===== src/rtl/pipe_hazard_ctrl.sv =====
// rtl/pipe_hazard_ctrl.sv - stall/flush controller for the five-stage DLX pipeline
// Optional perf counters enabled by defining HAZ_PERF_CNT_EN.
module pipe_hazard_ctrl #(
    parameter int MEM_TIMEOUT = 16,
    parameter int CNT_W       = 8
) (
    input  logic       clk,
    input  logic       reset,
    input  logic [4:0] id_rs1,
    input  logic [4:0] id_rs2,
    input  logic       id_use_rs1,
    input  logic       id_use_rs2,
    input  logic       id_halt,
    input  logic [4:0] ex_rd,
    input  logic       ex_mem_read,
    input  logic       ex_branch_taken,
    input  logic       mem_req,
    input  logic       mem_ready,
    output logic       pc_en,
    output logic       if_id_en,
    output logic       if_id_flush,
    output logic       id_ex_en,
    output logic       id_ex_flush,
    output logic       ex_mem_en,
    output logic       mem_wb_en,
    output logic       mem_wb_flush,
    output logic       mem_err,
    output logic       halted
`ifdef HAZ_PERF_CNT_EN
    ,
    output logic [CNT_W-1:0] perf_lu_stalls,
    output logic [CNT_W-1:0] perf_br_flushes,
    output logic [CNT_W-1:0] perf_mem_wait
`endif
);

    typedef enum logic [1:0] {
        RUN      = 2'd0,
        MEM_WAIT = 2'd1,
        HALT     = 2'd2
    } state_t;

    localparam logic [CNT_W-1:0] TMO_LIM = CNT_W'(MEM_TIMEOUT);
    localparam logic [CNT_W-1:0] CNT_MAX = {CNT_W{1'b1}};

    state_t           state_q, state_d;
    logic [CNT_W-1:0] tmo_cnt_q, tmo_cnt_d;
    logic             mem_err_q, mem_err_d;

    logic             lu;
    logic             mem_stall;
    logic             tmo_hit;
    logic [CNT_W-1:0] tmo_inc;

    // r0 is hardwired zero, so a load targeting it never creates a dependency
    assign lu = ex_mem_read && (ex_rd != 5'd0) &&
                ((id_use_rs1 && (id_rs1 == ex_rd)) || (id_use_rs2 && (id_rs2 == ex_rd)));
    assign mem_stall = mem_req && !mem_ready;
    assign tmo_hit   = (tmo_cnt_q == TMO_LIM);
    assign tmo_inc   = (tmo_cnt_q == CNT_MAX) ? tmo_cnt_q : tmo_cnt_q + 1'b1;
    assign mem_err   = mem_err_q;

    always_comb begin
        state_d      = state_q;
        tmo_cnt_d    = tmo_cnt_q;
        mem_err_d    = mem_err_q;
        pc_en        = 1'b0;
        if_id_en     = 1'b0;
        if_id_flush  = 1'b0;
        id_ex_en     = 1'b0;
        id_ex_flush  = 1'b0;
        ex_mem_en    = 1'b0;
        mem_wb_en    = 1'b0;
        mem_wb_flush = 1'b0;
        halted       = 1'b0;

        case (state_q)
            RUN: begin
                if (mem_stall) begin
                    state_d   = MEM_WAIT;
                    tmo_cnt_d = {{(CNT_W-1){1'b0}}, 1'b1};
                end else if (ex_branch_taken) begin
                    {pc_en, if_id_en, id_ex_en, ex_mem_en, mem_wb_en} = 5'b11111;
                    if_id_flush = 1'b1;
                    id_ex_flush = 1'b1;
                end else if (lu) begin
                    id_ex_en    = 1'b1;
                    id_ex_flush = 1'b1;
                    ex_mem_en   = 1'b1;
                    mem_wb_en   = 1'b1;
                end else if (id_halt) begin
                    {pc_en, if_id_en, id_ex_en, ex_mem_en, mem_wb_en} = 5'b11111;
                    if_id_flush = 1'b1;
                    state_d     = HALT;
                end else begin
                    {pc_en, if_id_en, id_ex_en, ex_mem_en, mem_wb_en} = 5'b11111;
                end
            end
            MEM_WAIT: begin
                if (mem_ready) begin
                    mem_wb_en = 1'b1;
                    state_d   = RUN;
                    tmo_cnt_d = '0;
                end else if (tmo_hit) begin
                    mem_err_d    = 1'b1;
                    mem_wb_en    = 1'b1;
                    mem_wb_flush = 1'b1;
                    state_d      = RUN;
                    tmo_cnt_d    = '0;
                end else begin
                    tmo_cnt_d = tmo_inc;
                end
            end
            HALT: begin
                halted      = 1'b1;
                if_id_flush = 1'b1;
                // drain stages freeze on a stalled access, with the same abort rule as MEM_WAIT
                if (mem_stall) begin
                    if (tmo_hit) begin
                        mem_err_d    = 1'b1;
                        mem_wb_en    = 1'b1;
                        mem_wb_flush = 1'b1;
                        tmo_cnt_d    = '0;
                    end else begin
                        tmo_cnt_d = tmo_inc;
                    end
                end else begin
                    id_ex_en  = 1'b1;
                    ex_mem_en = 1'b1;
                    mem_wb_en = 1'b1;
                    tmo_cnt_d = '0;
                end
            end
            default: state_d = RUN;
        endcase

        if (!reset) begin
            pc_en        = 1'b0;
            if_id_en     = 1'b0;
            id_ex_en     = 1'b0;
            ex_mem_en    = 1'b0;
            mem_wb_en    = 1'b0;
            if_id_flush  = 1'b1;
            id_ex_flush  = 1'b1;
            mem_wb_flush = 1'b1;
            halted       = 1'b0;
        end
    end

    always_ff @(posedge clk) begin
        if (!reset) begin
            state_q   <= RUN;
            tmo_cnt_q <= '0;
            mem_err_q <= 1'b0;
        end else begin
            state_q   <= state_d;
            tmo_cnt_q <= tmo_cnt_d;
            mem_err_q <= mem_err_d;
        end
    end

`ifdef HAZ_PERF_CNT_EN
    logic lu_ev, br_ev, mw_ev;

    assign br_ev = (state_q == RUN) && !mem_stall && ex_branch_taken;
    assign lu_ev = (state_q == RUN) && !mem_stall && !ex_branch_taken && lu;
    assign mw_ev = (state_q == MEM_WAIT);

    always_ff @(posedge clk) begin
        if (!reset) begin
            perf_lu_stalls  <= '0;
            perf_br_flushes <= '0;
            perf_mem_wait   <= '0;
        end else begin
            if (lu_ev && perf_lu_stalls != CNT_MAX)  perf_lu_stalls  <= perf_lu_stalls + 1'b1;
            if (br_ev && perf_br_flushes != CNT_MAX) perf_br_flushes <= perf_br_flushes + 1'b1;
            if (mw_ev && perf_mem_wait != CNT_MAX)   perf_mem_wait   <= perf_mem_wait + 1'b1;
        end
    end
`endif

endmodule


===== config.mk =====
export PLATFORM = asap7
export DESIGN_NAME = pipe_hazard_ctrl
export DESIGN_NICKNAME = d
export VERILOG_FILES = /design/src/rtl/pipe_hazard_ctrl.sv
export SDC_FILE = /design/constraint.sdc
export NUM_CORES = 1
export LEC_CHECK = 0
export ABC_CLOCK_PERIOD_IN_PS = 700
export BUFFER_PORTS_ARGS = -buffer_cell BUFx2_ASAP7_75t_R
export CAP_MARGIN = 10
export CORE_MARGIN = 1
export CORE_UTILIZATION = 56
export CORNER = WC
export CTS_CLUSTER_SIZE = 40
export DETAILED_ROUTE_END_ITERATION = 7
export GPL_TIMING_DRIVEN = 1
export PLACE_DENSITY_LB_ADDON = 0.25
export SETUP_SLACK_MARGIN = 5.0
export SYNTH_ARGS = -nofsm -noshare
export SYNTH_HDL_FRONTEND = slang
export SYNTH_SLANG_ARGS = --single-unit

===== constraint.sdc =====
# times in ps, capacitances in fF
create_clock -name clk -period 700 [get_ports clk]
set_clock_uncertainty 10 [all_clocks]
set_input_delay 70 -clock clk [delete_from_list [all_inputs] [get_ports clk]]
set_output_delay 70 -clock clk [all_outputs]
set_load 0.5 [all_outputs]

## After elaboration in Yosys (flattened, before gate mapping)

Cells that the tools add are included.

- Register bits after elaboration: 11
- Bits of input ports: 24
- Output and inout port bits: 10
- Logic and storage cells: 80

- Add/subtract/negate cells: 1
- Equality and inequality tests: 13
- Multiplexer cells: 47
- Bitwise gates (word level): 1
- Reductions and logical operators: 15

Operators by type and width:

| cell | number |
|---|---|
| $mux 8 | 5 |
| $mux 1 | 30 |
| $pmux 8 s3 | 1 |
| $mux 2 | 6 |
| $ne 3x3->1 const B | 4 |
| $eq 5x5->1 | 2 |
| $add 8x1->8 const B | 1 |
| $eq 8x5->1 const B | 1 |
| $eq 8x8->1 const B | 1 |
| $ne 2x2->1 const B | 3 |
| $pmux 1 s2 | 3 |
| $pmux 2 s3 | 1 |
| $logic_and 1x1->1 | 5 |
| $reduce_and 5->1 | 1 |
| $reduce_bool 5->1 | 1 |
| $pmux 1 s3 | 1 |
| $reduce_and 3->1 | 1 |
| $reduce_bool 3->1 | 1 |
| $eq 2x1->1 const B | 1 |
| $eq 2x2->1 const B | 1 |
| $logic_not 2->1 | 1 |
| $reduce_and 2->1 | 1 |
| $reduce_bool 2->1 | 1 |
| $reduce_or 2->1 | 1 |
| other kinds (3) | 3 |

## Depth between registers and ports, before layout

Gate-level depths: netlist (run 1).

- Depth after elaboration: 9
- Depth in mapped cells: 7
- Gate-level depth less buffers: 5

## Worst setup path after synthesis (run 1)

OpenSTA, ideal clock, no wires.

- Path kind: reg-to-reg
- Start point: reg tmo_cnt_q[5]
- End point: reg tmo_cnt_q[3]
- Library setup time: 7.9 ps
- Arrival time: 406.0 ps
- Path slack: 276.1 ps
- Cell stages (with the launch flop): 7
- Path buffers: 1
- Period minus slack after synthesis: 423.9 ps
- Cell sequence: DFFHQNx1 AND4x1 AND5x2 AOI211x1 OA21x2 OA211x2 BUFx6f

- Cells in the longest elaborated chain, start to end: 5

Ends and longest elaborated chain:

| what | RTL line | text |
|---|---|---|
| start, declared | 47 | `logic [CNT_W-1:0] tmo_cnt_q, tmo_cnt_d;` |
| start signal, assigned | 157 | `tmo_cnt_q <= tmo_cnt_d;` |
| $eq 8x8->1 | 60 | `assign tmo_inc = (tmo_cnt_q == CNT_MAX) ? tmo_cnt_q : tmo_cnt_q + 1'b1;` |
| $mux 8 | 60 |  |
| $mux 8 * | 104, 119 |  |
| $mux 8 (on tied branches) | 118, 100 |  |
| $pmux 8 s3 * | 77 | `case (state_q)` |

Every way passes the cells marked *; elsewhere a longest branch is shown, timed or not.
A chain may end at the register's enable or synchronous reset.

## Worst setup path after layout (run 1)

- Start point: reg state_q[0]
- End point: out mem_wb_flush

- Cells in the longest elaborated chain, start to end: 3

Ends and longest elaborated chain:

| what | RTL line | text |
|---|---|---|
| start, declared | 46 | `state_t state_q, state_d;` |
| start signal, assigned | 156 | `state_q <= state_d;` |
| $eq 2x2->1 or $eq 2x1->1 (tied branches) | 77 |  |
| $pmux 1 s2 * | 77 |  |
| $mux 1 * | 137 | `if (!reset) begin` |
| end, declared | 26 | `output logic mem_wb_flush,` |

Marks and branches as above.

==> impl_results.md, run 1 <==
* Outcome: finished, final reports clean
* Vias per cell at 6.084
* Placed instance count at 174
* Seq. cell area at 3.208 um2
* Via count at 1083
* TritonCTS clock tree: built
* Gp weighted congestion at 0.5123
* Worst slew pin tran at 131.1 ps
* Num ports at 34
* Non-Filler Instances at 178
* CTS clk-pin slew, worst paths at 36 ps
* Setup TNS at 0 ps
* Core area at 24.14 um2
* Max-Cap Viols at 0
* Multi-input logic area at 9.142 um2
* Wl on M2 at 90 um
* Final Max Slew Viols at 0
* DP HPWL at 210.3 um
* CP peak stage delay at 133 ps
* Critical Path AT at 412 ps
* Gr ovfl total at 0
* F_max at 2.032 GHz
* Final Setup Violations at 0
* WS Path Type: flop to primary output
* GRT Overall Usage at 0.07059
* Yosys warning count at 1
* DRC Markers at 0
* Net Count, Synth at 142
* Detailed Route WL at 256 um
* Number of global-route vias before repair at 1137
* Main flop type after synthesis: DFFHQNx1
* DR iter-0 viols at 16
* Mapped Cells at 118
* DRT Pass-1 Iters at 2
* CP Cell Sequence: INVx1, OR3x1, NAND2x1, AND3x1, OR2x2, BUFx2
* Filler Cells Inserted at 138
* Cell Area, Synth at 14.06 um2
* Initial Utilization at 0.5821
* Die area at 49.13 um2
* Unrepaired setup endpoints after global routing: no
* First-pass GRT wire length at 462 um
* Worst-path maximum fanout at 10
* Type of the worst min-delay path: input port to flop
* Layout cell share with drive strength beyond 1 at 0.5070
* Clk Latency, worst-skew pair at 61 ps
* Syn Area/Cell at 0.1191 um2
* Placement-stage cell area at 16.33 um2
* Diodes inserted at 0
* Final antenna-violating net count at 0
* Die Ht at 7.009 um
* Crit share post-route at 0.7029
* Number of port buffers at 33
* Clk sinks at 11
* CTS root buffer: BUFx2
* Area grow syn2layout at 19.19%
* Worst rel slew slack at 0.5903
* Min Tclk post-route at 492.0 ps
* Die Wd at 7.009 um
* M3 Wirelength at 115 um
* CTS Hold Bufs at 0
* Total Power at 40.94 uW
* CP max-delay cell: DFFHQNx1
* Crit path buffers/inverters at 2
* Wirelength per Cell at 1.438 um
* Post-cts sizing count at 0
* # nets final at 167
* M4 routed WL at 38 um
* PwrDens at 2444 mW/mm2
* Startpoint types: flop
* Delay-heaviest family, CP: simple AND/OR/NAND/NOR gates
* Async SR Flop Fraction at 0
* H-Tree Depth at 1
* Max IR drop VDD at 0.001988 V
* Top sig layer: M5
* CTS Buffer Depth at 2
* Row count at 18
* CTS Buf Count at 3
* Design Area, Final at 16.75 um2
* Crit. End Element: primary output
* Netlist cell types at 29
* Flops & latches, synth at 11
* Sequential-to-total area share from yosys stat at 0.2282
* Hold Vio Cnt, Final at 0
* WP data required at 620 ps
* Setup bufs post-CTS at 0
* Leak pwr at 196.1 nW
* Largest net degree at the start of global routing at 13
-- flip-flops by register name, summed over array words and instances (netlist names) --
name	count
tmo_cnt_q	8
state_q	2
mem_err	1
-- where the power goes --
| part | switching (mW) | internal (mW) | leakage (nW) |
|---|---|---|---|
| logic | 0.00442 | 0.00699 | 161 |
| registers | 0.000850 | 0.0151 | 28.1 |
| clock network | 0.00530 | 0.00808 | 7.07 |
-- worst reg2reg max path, stage delays in order, from the launching register on --
cell and delay [ps]:
DFFHQNx1 111, AND4x1 61, AND5x2 73, AOI211x1 45, OA21x2 66, OA211x2 60
-- synthesized netlist by cell type, types with 2 or more instances --
library cell  instances  share of area
XNOR2x2              10           0.11
NAND2x1               7          0.044
AO32x1                2          0.017
OA211x2               6          0.050
OR3x1                 7          0.044
BUFx2                 9          0.047
BUFx6f                3          0.031
OA21x2                7          0.051
INVx1                12          0.037
OR2x2                 4          0.025
AND3x1                7          0.044
AO21x1                9          0.056
NOR2x1                3          0.019
DFFHQNx1             11           0.23
AND2x2                4          0.025
AND4x1                4          0.029
-- layer usage --
metal,vias to the layer above,track usage
M7,-,0
M6,0,0
M5,0,0.03015
M4,13,0.04297
M3,71,0.1336
M2,550,0.1424
M1,449,-
-- cell type report --
| type | count | area share |
|---|---|---|
| Timing Repair Buffer | 33 | 0.1436 |
| Tap cell | 36 | 0.06266 |
| Sequential cell | 11 | 0.1915 |
| Clock buffer | 4 | 0.02524 |
| Multi-Input combinational cell | 82 | 0.5457 |
| Inverter | 12 | 0.03133 |
-- path summary, 6_finish.rpt --
kind / startpoint / end / slack (ps) / depth (start not counted)
max: state_q[0] / mem_wb_flush / 208 / 6
min: ex_branch_taken / state_q[1] / 42 / 3
max reg2reg: tmo_cnt_q[0] / tmo_cnt_q[5] / 272 / 5
min reg2reg: mem_err / mem_err / 94 / 2
-- placed cells by master, fill, tap and decap left out --
cell and count:
AO221x1 1, AND3x1 7, AO32x1 2, AND5x2 1, AND2x2 4, AOI21x1 1
NOR3x1 1, OAI21x1 1, BUFx2 36, AO21x1 9, XOR2x2 1, NAND2x1 7
AND4x1 4, INVx1 12, DFFHQNx1 11, BUFx10 1, OA31x2 1, OA21x2 7
NOR2x1 3, OA211x2 6, OR2x4 1, AOI211x1 1, OR4x1 1, OR2x2 4
XNOR2x1 1, XNOR2x2 10, OR3x1 7, AND5x1 1
-- cells by family (layout without fill, tap and decap cells) --
group	after synthesis	count (layout)	share of synthesized area
buf+inv	25	49	0.1214
simple gates	41	41	0.2842
compound gates	29	29	0.2282
flops	11	11	0.2282
xor+xnor	12	12	0.1380
-- metrics by stage --
stage	hold WS (ps)	util	setup slack, ps
CTS	41.13	0.6938	207.1
floorplan	80.21	-	276.1
detailed placement	92.28	0.6763	273.4
finish	42.04	0.6938	208.0
global placement	90.57	0.6763	275.9
global route	39.52	0.6938	191.4
Note: power is estimated with default switching activity, not from simulation.
==> run 2: changes to the inputs <==
--- a/config.mk
+++ b/config.mk
@@ -5,11 +5,11 @@
 export SDC_FILE = /design/constraint.sdc
 export NUM_CORES = 1
 export LEC_CHECK = 0
-export ABC_CLOCK_PERIOD_IN_PS = 700
+export ABC_CLOCK_PERIOD_IN_PS = 405
 export BUFFER_PORTS_ARGS = -buffer_cell BUFx2_ASAP7_75t_R
 export CAP_MARGIN = 10
 export CORE_MARGIN = 1
-export CORE_UTILIZATION = 56
+export CORE_UTILIZATION = 47
 export CORNER = WC
 export CTS_CLUSTER_SIZE = 40
 export DETAILED_ROUTE_END_ITERATION = 7
==> constraint.sdc (replaced) <==
# times in ps, capacitances in fF
create_clock -name clk -period 405 [get_ports clk]
set_clock_uncertainty 10 [all_clocks]
set_input_delay 40.5 -clock clk [delete_from_list [all_inputs] [get_ports clk]]
set_output_delay 40.5 -clock clk [all_outputs]
set_load 0.5 [all_outputs]
==> impl_results.md, run 2 (synthesized netlist as in run 1, its figures left out) <==
* Outcome: finished with violations
* Failing checks: negative setup slack
* Clk Latency, worst-skew pair at 60 ps (about the same)
* # nets final at 185 (+11%)
* Die Wd at 7.468 um (+6.5%)
* DP HPWL at 225.9 um (+7.4%)
* Max-Cap Viols at 0 (unchanged)
* Row count at 19 (+1)
* Critical path origin: tmo_cnt_q[5]
* Non-Filler Instances at 198 (+11%)
* Final Setup Violations at 3 (+3)
* DRT Pass-1 Iters at 3 (+1)
* Via count at 1183 (+9.2%)
* F_max at 2.438 GHz
* Type of the worst min-delay path: input port to flop
* CTS Buffer Depth at 2 (unchanged)
* Final Max Slew Viols at 0 (unchanged)
* Die Ht at 7.468 um (+6.5%)
* Crit path buffers/inverters at 1 (-1)
* Hold Vio Cnt, Final at 0 (unchanged)
* GRT Overall Usage at 0.06194 (-0.008650)
* CTS root buffer: BUFx2
* Crit share post-route at 1.013
* TritonCTS clock tree: built
* Diodes inserted at 0 (unchanged)
* Num ports at 34 (unchanged)
* CP Cell Sequence: AND4x1, AND5x2, AND3x1, OR2x2, BUFx3
* Most frequent cells in the layout: BUFx2 (48), INVx1 (12), DFFHQNx1 (11)
* Core area at 27.70 um2 (+15%)
* CTS clk-pin slew, worst paths at 35 ps (about the same)
* Min Tclk post-route at 410.1 ps
* First-pass GRT wire length at 462 um (unchanged)
* Largest net degree at the start of global routing at 13 (unchanged)
* Worst slew pin tran at 111.4 ps (-19.69 ps)
* Setup TNS at -10.20 ps (-10.20 ps)
* Delay-heaviest family, CP: simple AND/OR/NAND/NOR gates
* Critical Path AT at 360 ps (-52 ps)
* Gp weighted congestion at 0.4658 (-9.1%)
* CTS Buf Count at 3 (unchanged)
* H-Tree Depth at 1 (unchanged)
* Crit. End Element: primary output
* CP peak stage delay at 88 ps (-45 ps)
* Pre-CTS WS at 5.944 ps (-267.5 ps)
* HP Start: ex_branch_taken
* CTS Hold Bufs at 0 (unchanged)
* Area grow syn2layout at 28.84%
* Worst hold margin at 16.88 ps (-25.16 ps)
* Clk sinks at 11 (unchanged)
* Wl on M2 at 107 um (+19%)
* Total Power at 66.78 uW (+63%)
* Placement-stage cell area at 16.69 um2 (+2.2%)
* Unrepaired setup endpoints after global routing: yes
* Layout cell share with drive strength beyond 1 at 0.5688 (+0.06171)
* Final antenna-violating net count at 0 (unchanged)
* Number of global-route vias before repair at 1108 (-2.6%)
* Design Area, Final at 18.11 um2 (+8.1%)
* Wirelength per Cell at 1.475 um (+2.5%)
* WP data required at 355 ps (-266 ps)
* Launching point of the worst reg2reg path: tmo_cnt_q[2]
* Final WS setup at -5.108 ps (-213.1 ps)
* Leak pwr at 224.2 nW (+14%)
* CP max-delay cell: DFFHQNx1
* Worst-path maximum fanout at 5 (-5)
* WS Path Type: flop to primary output
* Register with the most flip-flops: tmo_cnt_q
* Number of port buffers at 33 (unchanged)
* DR iter-0 viols at 27 (+11)
* Detailed Route WL at 292 um (+14%)
* Vias per cell at 5.975 (-1.8%)
* Post-layout util at 0.6537 (-0.04016)
* Gr ovfl total at 0 (unchanged)
* Commonest non-fill, non-tap cell in the layout: BUFx2
* Die area at 55.77 um2 (+14%)
* Worst rel slew slack at 0.6519 (+0.06155)
* DRC Markers at 0 (unchanged)
* PwrDens at 3688 mW/mm2 (+51%)
* Startpoint types: flop
* M4 routed WL at 24 um (-37%)
* M3 Wirelength at 127 um (+10%)
* Max IR drop VDD at 0.002489 V (+25%)
* Max FFs per register at 8 (unchanged)
* Initial Utilization at 0.5074 (-0.07477)
* Placed instance count at 180 (+3.4%)
-- run 2: cell type report --
class                   instances  area (um2)
clock buffers                   4      0.2916
inverters                      12      0.5249
repair buffers                 51       3.820
well taps                      38       1.108
fillers                       156       9.594
multi-input cells              82       9.156
flip-flops and latches         11       3.208
-- run 2: per-layer routing --
metal | global-route usage | part of all wire
M2 | 0.1291 | 0.37
M3 | 0.1166 | 0.43
M4 | 0.02391 | 0.082
M5 | 0.03474 | 0.11
M6 | 0 | 0
M7 | 0 | 0
-- run 2: repair_timing --
action | in CTS | in global routing
endpoints found under the setup margin | 7 | 5
gates resized for setup | 3 | 1
cloned | 0 | 0
pin swaps | 4 | 7
setup buffers | 6 | 8
-- run 2: worst register-to-register path, stage by stage, from the launching register on --
cell and delay (ps):
DFFHQNx1 114, AND5x2 65, BUFx2 34, AOI211x1 57
OA21x2 64, AND3x1 42
-- run 2: report_power, final --
group          leakage, nW  switching (mW)  internal [mW]
logic                  192         0.00919         0.0140
registers             28.1        0.000576         0.0261
clock network         3.77         0.00889        0.00778
total                  224          0.0187         0.0479
-- run 2: final timing paths --
kind / end / slack, ps / depth (start not counted)
worst min-delay path: state_q[1] / 17 / 3
worst max register to register: tmo_cnt_q[4] / -2 / 5
worst max-delay path: mem_wb_flush / -5 / 5
worst min register to register: mem_err / 91 / 2
==> run 3: changes to the inputs <==
--- a/config.mk
+++ b/config.mk
@@ -6,13 +6,13 @@
 export NUM_CORES = 1
 export LEC_CHECK = 0
 export ABC_CLOCK_PERIOD_IN_PS = 405
-export BUFFER_PORTS_ARGS = -buffer_cell BUFx2_ASAP7_75t_R
 export CAP_MARGIN = 10
 export CORE_MARGIN = 1
-export CORE_UTILIZATION = 47
+export CORE_UTILIZATION = 56
 export CORNER = WC
 export CTS_CLUSTER_SIZE = 40
 export DETAILED_ROUTE_END_ITERATION = 7
+export DONT_BUFFER_PORTS = 1
 export GPL_TIMING_DRIVEN = 1
 export PLACE_DENSITY_LB_ADDON = 0.25
 export SETUP_SLACK_MARGIN = 5.0
==> impl_results.md, run 3 (synthesized netlist as in run 1, its figures left out) <==
* Final Max Slew Viols at 0 (unchanged)
* CP max-delay cell: DFFHQNx1
* WS Path Type: flop to primary output
* Reg2reg end: tmo_cnt_q[2]
* Worst rel slew slack at 0.6466 (-0.005226)
* CTS clk-pin slew, worst paths at 33 ps (-3 ps)
* Number of global-route vias before repair at 1029 (-7.1%)
* Largest net degree at the start of global routing at 8 (-5)
* CTS root buffer: BUFx2
* Number of port buffers at 0 (-100%)
* Delay-heaviest family, CP: simple AND/OR/NAND/NOR gates
* Seq. cell area at 3.208 um2 (unchanged)
* Register share of total power at 0.441 (+0.041)
* Crit path buffers/inverters at 0 (-1)
* First-pass GRT wire length at 431 um (-6.7%)
* DRT Pass-1 Iters at 2 (-1)
* Die area at 49.13 um2 (-12%)
* Diodes inserted at 0 (unchanged)
* Multi-input logic area at 9.156 um2 (unchanged)
* Gp weighted congestion at 0.5367 (+15%)
* Leak pwr at 184.7 nW (-18%)
* Clock power share at 0.268 (+0.018)
* CP peak stage delay at 118 ps (+30 ps)
* # nets final at 152 (-18%)
* Launching point of the worst reg2reg path: state_q[1]
* Combinational power share at 0.291 (-0.059)
* Commonest non-fill, non-tap cell in the layout: BUFx2
* Worst-path maximum fanout at 7 (+2)
* DP HPWL at 211.1 um (-6.6%)
* Worst Hold Path Cells at 2 (-1)
* Initial Utilization at 0.5821 (+0.07477)
* Outcome: finished, final reports clean
* Register with the most flip-flops: tmo_cnt_q
* Min Tclk post-route at 397.6 ps (-12.50 ps)
* TritonCTS clock tree: built
* CTS Buffer Depth at 2 (unchanged)
* Crit. End Element: primary output
* Die Ht at 7.009 um (-6.1%)
* Worst slew pin tran at 113.1 ps (+1.672 ps)
* Core area at 24.14 um2 (-13%)
* Max FFs per register at 8 (unchanged)
* Worst R2R Setup Slack at 12 ps (+15 ps)
* DR iter-0 viols at 24 (-11%)
* GRT Overall Usage at 0.06834 (+0.006398)
* Non-Filler Instances at 163 (-18%)
* Gr ovfl total at 0 (unchanged)
* Final antenna-violating net count at 0 (unchanged)
* Max IR drop VDD at 0.002423 V (-2.7%)
* Hold Vio Cnt, Final at 0 (unchanged)
* R2R depth at 5 (unchanged)
* CP Cell Sequence: OR3x1, NAND2x1, AND3x1, OR2x2
* Crit share post-route at 0.9817 (-0.03087)
* CTS Buf Count at 3 (unchanged)
* Internal power at 44.59 uW (-6.9%)
* Placed instance count at 146 (-19%)
* PwrDens at 3907 mW/mm2 (+6.0%)
* H-Tree Depth at 1 (unchanged)
* Row count at 18 (-1)
* DRC Markers at 0 (unchanged)
* WP data required at 355 ps (about the same)
* Clk sinks at 11 (unchanged)
* Startpoint types: flop
* F_max at 2.515 GHz (+3.1%)
* HP Start: reset
* Num ports at 34 (unchanged)
* Critical Path AT at 347 ps (-13 ps)
* Final Setup Violations at 0 (-3)
* Most frequent cells in the layout: BUFx2 (20), INVx1 (12), DFFHQNx1 (11)
* Vias per cell at 6.393 (+7.0%)
* Area grow syn2layout at 11.00%
* Max-Cap Viols at 0 (unchanged)
* Type of the worst min-delay path: input port to flop
* Layout cell share with drive strength beyond 1 at 0.4567 (-0.1121)
* Clk Latency, worst-skew pair at 59 ps (about the same)
* Wirelength per Cell at 1.644 um (+11%)
* Die Wd at 7.009 um (-6.1%)
* Switching power at 16.19 uW (-13%)
* End point of the worst hold path: mem_err
* Filler Cells Inserted at 127 (-19%)
* Total Power at 60.96 uW (-8.7%)
* Via count at 1042 (-12%)
* Detailed Route WL at 268 um (-8.2%)
* Sw Share at 0.2656 (-0.01380)
* Unrepaired setup endpoints after global routing: yes
[run 3: cell types whose count changed in the layout (fill, tap and decap cells not counted)]
cell,change
BUFx3,-6
BUFx2,-28
BUFx4f,+1
[run 3: power by group through the flow]
stage | clock [mW] | combinational, mW | sequential, mW
3_5_place_dp | 0 | 0.0154 | 0.0282
6_report | 0.0163 | 0.0177 | 0.0269
2_1_floorplan | 0 | 0.0160 | 0.0277
3_3_place_gp | 0 | 0.0153 | 0.0282
4_1_cts | 0.0167 | 0.0174 | 0.0269
5_1_grt | 0.0174 | 0.0185 | 0.0269
[run 3: worst max path at each step]
stage	startpoint	end	slack [ps]	cells past startpoint
floorplan	tmo_cnt_q[0]	tmo_cnt_q[5]	0.4	6
global placement	state_q[1]	tmo_cnt_q[2]	14	5
detailed placement	state_q[0]	tmo_cnt_q[3]	10	5
CTS	tmo_cnt_q[6]	mem_wb_flush	6	4
global route	state_q[1]	mem_wb_flush	-0.1	4
finish	state_q[1]	mem_wb_flush	7	4
[run 3: timing repair]
action,in CTS,in global routing
gates cloned,0,0
pin swaps,0,3
endpoints found under the setup margin,3,5
setup buffers,4,3
hold endpoints to repair,8,0
gates resized for setup,0,2
hold buffers,6,0
[run 3: final cells by class]
cell class,count,share of cell area
clock buffers,4,0.01869
flip-flops and latches,11,0.2056
inverters,12,0.03364
well taps,36,0.06729
multi-input cells,82,0.5869
repair buffers,18,0.08785
[run 3: stage by stage]
step           area [um2]  hold slack (ps)  TNS [ps]  worst slack (ps)    util
3_3_place_gp        14.30            37.33         0             14.49  0.5924
6_report            15.60            11.05         0             7.394  0.6461
3_5_place_dp        14.30            37.18         0             9.876  0.5924
5_1_grt             15.60            6.983   -0.1368           -0.1368  0.6461
4_1_cts             15.34            8.485         0             5.736  0.6353
2_1_floorplan       14.07            50.71         0            0.3516       -
[run 3: metal layers]
metal	vias to the layer above	routed length, um	part of all wire	global-route usage
M4	27	37	0.14	0.04465
M7	-	0	0	0
M3	86	115	0.43	0.1156
M2	510	93	0.35	0.1404
M6	0	0	0	0
M5	0	22	0.082	0.04134
M1	419	-	-	-
